`config.mk`:
```
export PLATFORM = asap7
export DESIGN_NAME = shift_add_mult_ctrl
export DESIGN_NICKNAME = d
export VERILOG_FILES = /design/src/rtl/shift_add_mult_ctrl.sv
export SDC_FILE = /design/constraint.sdc
export NUM_CORES = 1
export LEC_CHECK = 0
export BUFFER_PORTS_ARGS = -buffer_cell BUFx4_ASAP7_75t_R
export CORE_ASPECT_RATIO = 1.1
export CORE_MARGIN = 2
export CORE_UTILIZATION = 38
export CORNER = TC
export CTS_CLUSTER_SIZE = 10
export DETAILED_ROUTE_END_ITERATION = 12
export MAX_ROUTING_LAYER = M5
export SLEW_MARGIN = 20
export SYNTH_ARGS = -nofsm -noshare
export SYNTH_HDL_FRONTEND = slang
export SYNTH_SLANG_ARGS = --single-unit
export TNS_END_PERCENT = 1
```
`constraint.sdc`:
```
# times in ps, capacitances in fF
create_clock -name clk -period 650 [get_ports clk]
set_input_delay 65 -clock clk [delete_from_list [all_inputs] [get_ports clk]]
set_output_delay 65 -clock clk [all_outputs]
set_load 5 [all_outputs]
```
`src/rtl/shift_add_mult_ctrl.sv`:
```
// Sequential shift-add unsigned multiplier: one add-and-shift per RUN cycle,
// WIDTH iterations per product, followed by a one-cycle DONE pulse.
module shift_add_mult_ctrl #(
    parameter int WIDTH = 32
) (
    input  logic                 clk,
    input  logic                 reset,
    input  logic                 start,
    input  logic [WIDTH-1:0]     multiplicand,
    input  logic [WIDTH-1:0]     multiplier,
    output logic                 busy,
    output logic                 done,
    output logic [2*WIDTH-1:0]   product,
    output logic [1:0]           state_o
);

    localparam int CW = $clog2(WIDTH);

    typedef enum logic [1:0] {
        IDLE = 2'd0,
        RUN  = 2'd1,
        DONE = 2'd2
    } state_t;

    state_t               state_q, state_d;
    logic [CW-1:0]        cnt_q, cnt_d;
    logic [WIDTH-1:0]     mreg_q, mreg_d;
    logic [2*WIDTH-1:0]   p_q, p_d;

    logic [WIDTH-1:0]     addend;
    logic [WIDTH:0]       sum;

    // The carry out of the upper-half add becomes the new top bit after the shift.
    assign addend = p_q[0] ? mreg_q : '0;
    assign sum    = {1'b0, p_q[2*WIDTH-1:WIDTH]} + {1'b0, addend};

    always_ff @(posedge clk or posedge reset) begin
        if (reset) begin
            state_q <= IDLE;
            cnt_q   <= '0;
            mreg_q  <= '0;
            p_q     <= '0;
        end else begin
            state_q <= state_d;
            cnt_q   <= cnt_d;
            mreg_q  <= mreg_d;
            p_q     <= p_d;
        end
    end

    always_comb begin
        state_d = state_q;
        cnt_d   = cnt_q;
        mreg_d  = mreg_q;
        p_d     = p_q;
        unique case (state_q)
            IDLE: begin
                if (start) begin
                    p_d     = {{WIDTH{1'b0}}, multiplier};
                    mreg_d  = multiplicand;
                    cnt_d   = '0;
                    state_d = RUN;
                end
            end
            RUN: begin
                p_d   = {sum, p_q[WIDTH-1:1]};
                cnt_d = cnt_q + CW'(1);
                if (cnt_q == CW'(WIDTH - 1)) begin
                    state_d = DONE;
                end
            end
            DONE: begin
                state_d = IDLE;
            end
            default: begin
                state_d = IDLE;
            end
        endcase
    end

    // Handshake: start is only looked at in IDLE; done is a one-cycle pulse
    // marking product final, and product then holds until the next accepted start.
    assign busy    = (state_q == RUN);
    assign done    = (state_q == DONE);
    assign product = p_q;
    assign state_o = state_q;

endmodule

```
[Word level (Yosys, flattened, before mapping)]
Index checks and enable logic that the tools add are counted.
Cells by class
  $add $sub $neg: 2
  multipliers: 0
  div/mod/pow operators: 0
  magnitude comparators: 0
  equal/unequal tests: 5
  shifts and indexed selects: 0
  multiplexer cells: 8
  bitwise gates (word level): 0
  reductions and logical operators: 5
Operators with widths (number)
  $pmux 64 s2: 1
  $mux 64: 1
  $add 32x32->33: 1
  $mux 32: 1
  $pmux 5 s2: 1
  $reduce_and 2->1: 3
  $add 5x1->5 const B: 1
  $eq 5x5->1 const B: 1
  $mux 5: 1
  $mux 2: 2
  $pmux 2 s2: 1
  $eq 2x1->1 const B: 1
  $eq 2x2->1 const B: 1
  $logic_not 2->1: 1
  $ne 2x1->1 const B: 1
  $ne 2x2->1 const B: 1
  $reduce_bool 2->1: 1
Word-level totals
  register bits: 103
  bits in latches: 0
  RAM bits: 0
  memory bits (read-only): 0
  bits of input ports: 67
  output and inout bits: 68
  word-level logic and storage cells: 24
  memories: 0

[Depth between registers and ports, before layout]
Gate-level depths: netlist of the first run.
  depth after elaboration: 3
  mapped depth: 16
  depth with buffers taken out: 11

[Least setup slack after synthesis of the first run]
OpenSTA, ideal clock, no wires.
  path type: register to register
  start: reg p_q[0], in the netlist product[0]
  end: reg p_q[55], in the netlist product[55]
  library setup time: 27.5 ps
  data arrival time: 486.3 ps
  data required time: 622.5 ps
  setup slack: 136.2 ps
  stages on the path, launching flop included: 17
  path buffers: 5
  period minus slack after synthesis: 513.8 ps
  path through: DFFASRHQNx1 -> BUFx6f -> BUFx4f -> BUFx3 -> BUFx6f -> BUFx4f -> OR3x1 -> INVx1 -> FAx1 -> OR4x1 -> OAI21x1 -> NOR3x1 -> OA31x2 -> OA31x2 -> OAI21x1 -> XNOR2x2 -> OAI22x1
Between the ends
  longest elaborated chain between the ends: 3
Ends and longest elaborated chain
  start: declaration: RTL line 28  | logic [2*WIDTH-1:0] p_q, p_d;
  start signal: assignment: RTL line 47  | p_q <= p_d;
  $mux 32: RTL line 34  | assign addend = p_q[0] ? mreg_q : '0;
  $add 32x32->33: RTL line 35  | assign sum = {1'b0, p_q[2*WIDTH-1:WIDTH]} + {1'b0, addend};
  $pmux 64 s2: RTL line 56  | unique case (state_q)
Every way passes these cells.
A chain may end at the register's enable or synchronous reset.

[Worst setup path in the final report of the first run]
  start: reg state_q[0], in the netlist state_o[0]
  end: out busy
Between the ends
  longest elaborated chain between the ends: 1
Ends and longest elaborated chain
  start: declaration: RTL line 25  | state_t state_q, state_d;
  start signal: assignment: RTL line 44  | state_q <= state_d;
  $eq 2x1->1: RTL line 83  | assign busy = (state_q == RUN);
  end: declaration: RTL line 11  | output logic busy,
Every way passes these cells.

==> results.toml, run 1 <==
[cts]
htreeDepth = 3
clkLatencyLatePin_ps = 72
ctsHoldBuffers = 0
clkTransAtPathRegs_ps = 36
numCtsBuffers = 9
cts_resized = 0
cts_setup_buffers = 0
cts_root_buffer = "BUFx4"
cts_sinks = 103
cts_buffer_depth = 2
cts_tree = "built"

[global_routing]
grtUsageTotal_pct = 9.522
overflow = 0
grt_pass1_wl_um = 4615
grt_pass1_vias = 8327
grt_max_degree = 74

[finish]
area_growth_pct = 14.93
multi_input_area_sq_um = 75.66
layout_commonest_cell = "BUFx4"
seq_area_sq_um = 39.05
nFillCells = 1734
n_antenna_cell = 0
stdcell_area_sq_um = 143.9
drive_above_1_share_pct = 38.68
final_cell_mix = "BUFx4 (143), DFFASRHQNx1 (103), TIEHIx1 (103)"
nets = 1180

[synthesis]
synth-main-ff-cell = "DFFASRHQNx1"
netlist_area_sq_um = 125.2
synth_cell_types = 44
async_flop_share_pct = 100.0
avgSynthCellArea_sq_um = 0.1332
ys_seq_area_share_pct = 31.19
synthTopCellsByArea = "DFFASRHQNx1 (31%), NAND2x1 (5.5%), XNOR2x2 (5.3%), AO21x1 (4.7%), OA21x2 (4.4%)"
ys.warnings.count = 1
syn_inst = 940
ys_seq_elements = 103
synth_top_area_share_pct = 31.19
yosysTopAreaCell = "DFFASRHQNx1"

[die]
num_rows = 69
die_h_um = 23.04
core_area_sq_um = 320.9
start_util_pct = 39.01
dieArea_sq_um = 490.8
die_x_um = 21.31
pin_count = 135

[placement]
dp_slack_ps = 180.5
io_buffers = 134
finalWeightedCongestion = 0.6264
dp_hpwl_um = 2243
dpl_cell_area_sq_um = 141.4

[sta]
period_minus_slack_ps = 474.6
fin_crit_sh_pct = 73.02
relSlewSlack_pct = 21.10
setup_violations = 0
hold_violations = 0
drv_slew = 0
setup_slack_ps = 175.4
maxClockFrequency_ghz = 2.107
holdWs_ps = 15.15
timing.setup.tns_ps = 0
skew_ps = 7.079
worst_pin_slew_ps = 252.5
rsz0062_at_grt = "false"

[routing]
vias = 9290
drt_iter0_drc = 270
routedWlPerCell_um = 2.422
first_pass_iters = 4
routed_wl_um = 3039
route.detailed.drc = 0
drtAntennaViolNets = 0
vias_per_cell = 7.402

[power_and_ir_drop]
p_leak_nw = 98.54
power_density_nw_per_um2 = 15050
ir_drop_mv = 3.005
total_power_w = 0.002166

[hold_path]
hold_path.class = "input port to flip-flop"

[job]
cap_violations = 0

[critical_path]
cpMaxStageDelayCell = "INVx1"
path_delay_family = "buffers and inverters"
critPathKind = "flip-flop to output port"
start_kind = "flip-flop"
critPathMaxFanout = 26
cp_data_arrival_time_ps = 410
cp-end-kind = "output port"
crit_buf_inv = 3
cp_cell_sequence = "INVx1 -> NAND2x1 -> INVx1 -> BUFx4"
timing.critical_path.mode_cell = "INVx1"
cp.required_ps = 585
cpPeakStageDelay_ps = 98

[run_status]
status = "finished clean"
flip-flops by register name (all words and copies together), names as in the netlist:
register and cells:
cnt_q 5, mreg_q 32, product 64, state_o 2
cell type report:
class	instances	area share, %
clock buffers	11	0.9019
clock inverters	5	0.8208
inverters	86	2.655
multi-input cells	668	52.58
flip-flops and latches	103	27.14
well taps	138	2.797
tie cells	103	3.131
repair buffers	141	9.972
metrics by stage:
| step | instances | utilization [%] |
|---|---|---|
| 2_1_floorplan | 1042 | - |
| 3_3_place_gp | 1239 | 44.06 |
| 5_1_grt | 1255 | 44.83 |
| 6_report | 1255 | 44.83 |
| 4_1_cts | 1255 | 44.83 |
| 3_5_place_dp | 1239 | 44.06 |
cell usage after synthesis (6+ instances only):
cell,n
DFFASRHQNx1,103
INVx1,84
NAND2x1,78
AO21x1,67
BUFx2,65
OA21x2,54
NOR2x1,50
AO32x1,46
AND2x2,45
AOI21x1,44
XNOR2x2,41
OA211x2,38
XOR2x2,34
AND3x1,24
OR2x2,22
OR3x1,15
AOI211x1,14
MAJx2,13
OAI21x1,13
AO31x2,12
AND4x1,10
BUFx3,10
AO221x1,8
OA31x2,7
OR4x1,7
NOR3x1,6
OAI22x1,6
power by group:
group | internal, W | leakage [nW] | switching, W
logic | 0.000805 | 77.6 | 0.000730
clock network | 0.0000423 | 2.31 | 0.0000728
registers | 0.000344 | 18.6 | 0.000172
total | 0.00119 | 98.5 | 0.000974
routing by layer:
metal / routed length (um) / track usage (%)
M2: 1216 / 16.85
M3: 1445 / 14.36
M4: 227 / 1.811
M5: 150 / 2.632
M6: 0 / -
M7: 0 / -
final timing paths:
path	start	slack [ps]	endpoint	cells after the start
worst max-delay path	state_o[0]	175	busy	4
worst min-delay path	multiplicand[7]	15	mreg_q[7]	2
worst max register to register	product[0]	186	product[49]	11
worst min register to register	product[4]	59	product[4]	1
max in group asynchronous	reset	466	mreg_q[20]	3
min in group asynchronous	reset	28	product[25]	2
logic make-up (layout without fill, tap and decap cells):
logic type	Yosys count	after routing	share of synthesized area, %
and+or+nand+nor	260	260	18.81
xor gates and xnor gates	78	78	10.03
adders and majority gates	14	14	1.526
buffers and inverters	168	243	8.351
other	1	103	0.03494
DFF	103	103	31.19
AOI/OAI and AO/OA	316	316	30.06
Power figures use the tool's default switching activity.
==> run 2: changes to the inputs <==
- clock period: 650 -> 380 ps (I/O delays scaled with it)
==> run 2 against run 1 <==
  * Largest cell class unchanged
  * Utilization rose by 3.7 points
  * Clock power increased by 65%
  * Hold slack worse by 8.4 ps
  * Sequential share of layout area decreased by 2.1 points
  * First-iteration DRC count fell by 19%
  * Die area unchanged
  * The run now ends with negative setup slack unresolved
  * Combinational power is 95% higher
  * Critical endpoint is now product[58]
==> results.toml, run 2 (synthesized netlist as in run 1, its figures left out) <==
[routing]
drtAntennaViolNets = 0
wl_m4_um = 221
drt_iter0_drc = 219
first_pass_iters = 4
vias_per_cell = 7.042
dr.max_layer_used = "M5"
wl_m3_um = 1505
route.detailed.drc = 0
routed_wl_um = 3108
routedWlPerCell_um = 2.238
vias = 9781
wl_m2_um = 1215

[cts]
numCtsBuffers = 9
cts_sinks = 103
clkLatencyLatePin_ps = 74
cts_tree = "built"
cts_buffer_depth = 2
clkTransAtPathRegs_ps = 35
cts_root_buffer = "BUFx4"
htreeDepth = 3

[finish]
n_antenna_cell = 0
nets = 1314
final_cell_mix = "BUFx4 (143), DFFASRHQNx1 (103), TIEHIx1 (103)"
largest_reg_flops = 64
drive_above_1_share_pct = 45.64
area_growth_pct = 24.35
post-route-util_pct = 48.51
seq_area_sq_um = 39.05
layout_commonest_cell = "BUFx4"
final_cells = 1389
nFillCells = 1716
multi_input_area_sq_um = 75.85

[sta]
worst_pin_slew_ps = 190.0
drv_slew = 0
fin_crit_sh_pct = 108.6
relSlewSlack_pct = 40.61
period_minus_slack_ps = 412.7
setup_slack_ps = -32.71
maxClockFrequency_ghz = 2.423
skew_ps = 6.593
holdWs_ps = 6.790
setup_violations = 23
rsz0062_at_grt = "true"
hold_violations = 0

[die]
die_x_um = 21.31
pin_count = 135
start_util_pct = 39.01
die_h_um = 23.04
num_rows = 69
dieArea_sq_um = 490.8
core_area_sq_um = 320.9

[placement]
placedCellCount = 1330
io_buffers = 134
finalWeightedCongestion = 0.6816
dp_hpwl_um = 2348

[power_and_ir_drop]
p_leak_nw = 114.1
power_density_nw_per_um2 = 25790
ir_drop_mv = 5.018

[global_routing]
grtUsageTotal_pct = 9.931
grt_pass1_wl_um = 4835
grt_max_degree = 74
grt_pass1_vias = 9034
overflow = 0

[critical_path]
cp-end-kind = "flip-flop"
critPathKind = "flip-flop to flip-flop"
critPathMaxFanout = 23
start_kind = "flip-flop"
cp_data_arrival_time_ps = 468
cp.required_ps = 435

[run_status]
status = "complete, but fails checks"
violations = "negative setup slack"

[job]
cap_violations = 0

[hold_path]
hold_path.class = "input port to flip-flop"
==> run 2: cell count changes in the layout (fill, tap and decap cells not counted), moves of 2 or more <==
| cell | delta |
|---|---|
| BUFx2 | +42 |
| BUFx12f | +2 |
| NOR2x2 | +3 |
| BUFx3 | +85 |
| NOR2x1 | -3 |
| BUFx6f | +5 |
| INVx6 | +3 |
==> run 2: what timing repair did <==
action,CTS,global route
setup buffers,2,0
setup endpoints to repair,23,23
endpoints found under the hold margin,62,7
hold buffers,34,7
gates resized for setup,6,3
pin swaps,6,9
==> run 2: layout make-up <==
type	count	area share [%]
multi-input combinational	668	48.72
clock buffer	11	0.7493
tie	103	2.894
tap	138	2.585
clock inverter	5	0.6556
sequential	103	25.08
timing repair buffer	275	16.85
inverter	86	2.463
==> run 2: path summary, 6_finish.rpt <==
check                                from     endpoint  slack [ps]  depth (start not counted)
setup / recovery               product[0]  product[58]         -33                          9
hold / removal             multiplier[20]  product[20]           7                          4
setup reg to reg               product[0]  product[58]         -33                          9
hold reg to reg               product[19]  product[19]          59                          1
max in group asynchronous           reset   mreg_q[28]         238                          5
min in group asynchronous           reset    mreg_q[2]          18                          4
==> run 2: worst max-delay path, stage by stage, from the launching register on <==
cell         delay, ps
DFFASRHQNx1         80
BUFx3               48
OA21x2              34
OR4x1               39
AOI211x1            28
OR3x1               27
AO221x1             39
AND4x1              47
AO32x1              28
OR3x1               19
==> run 2: layer usage <==
metal  vias up  GRT usage, %
M7           -             -
M6           0             -
M5           0         3.094
M4         111         1.662
M3         486         15.20
M2        5421         17.21
M1        3763             -
==> run 2: where the power goes <==
group	total, W	leakage (nW)	internal, W	switching, W
logic	0.00298	93.3	0.00163	0.00135
registers	0.000840	18.6	0.000588	0.000252
clock network	0.000190	2.16	0.0000646	0.000126
total	0.00401	114	0.00228	0.00173
==> run 2: metrics by stage <==
stage | worst slack, ps | power, W | cell area (sq um) | setup TNS, ps
after global routing | -40.06 | 0.004183 | 155.7 | -681.5
after CTS | -25.80 | 0.004030 | 155.0 | -432.6
after global placement | -25.25 | 0.003807 | 149.8 | -348.2
after floorplan | -97.69 | 0.003190 | 130.2 | -1085
final | -32.71 | 0.004015 | 155.7 | -483.9
after detailed placement | -32.52 | 0.003810 | 149.8 | -491.8
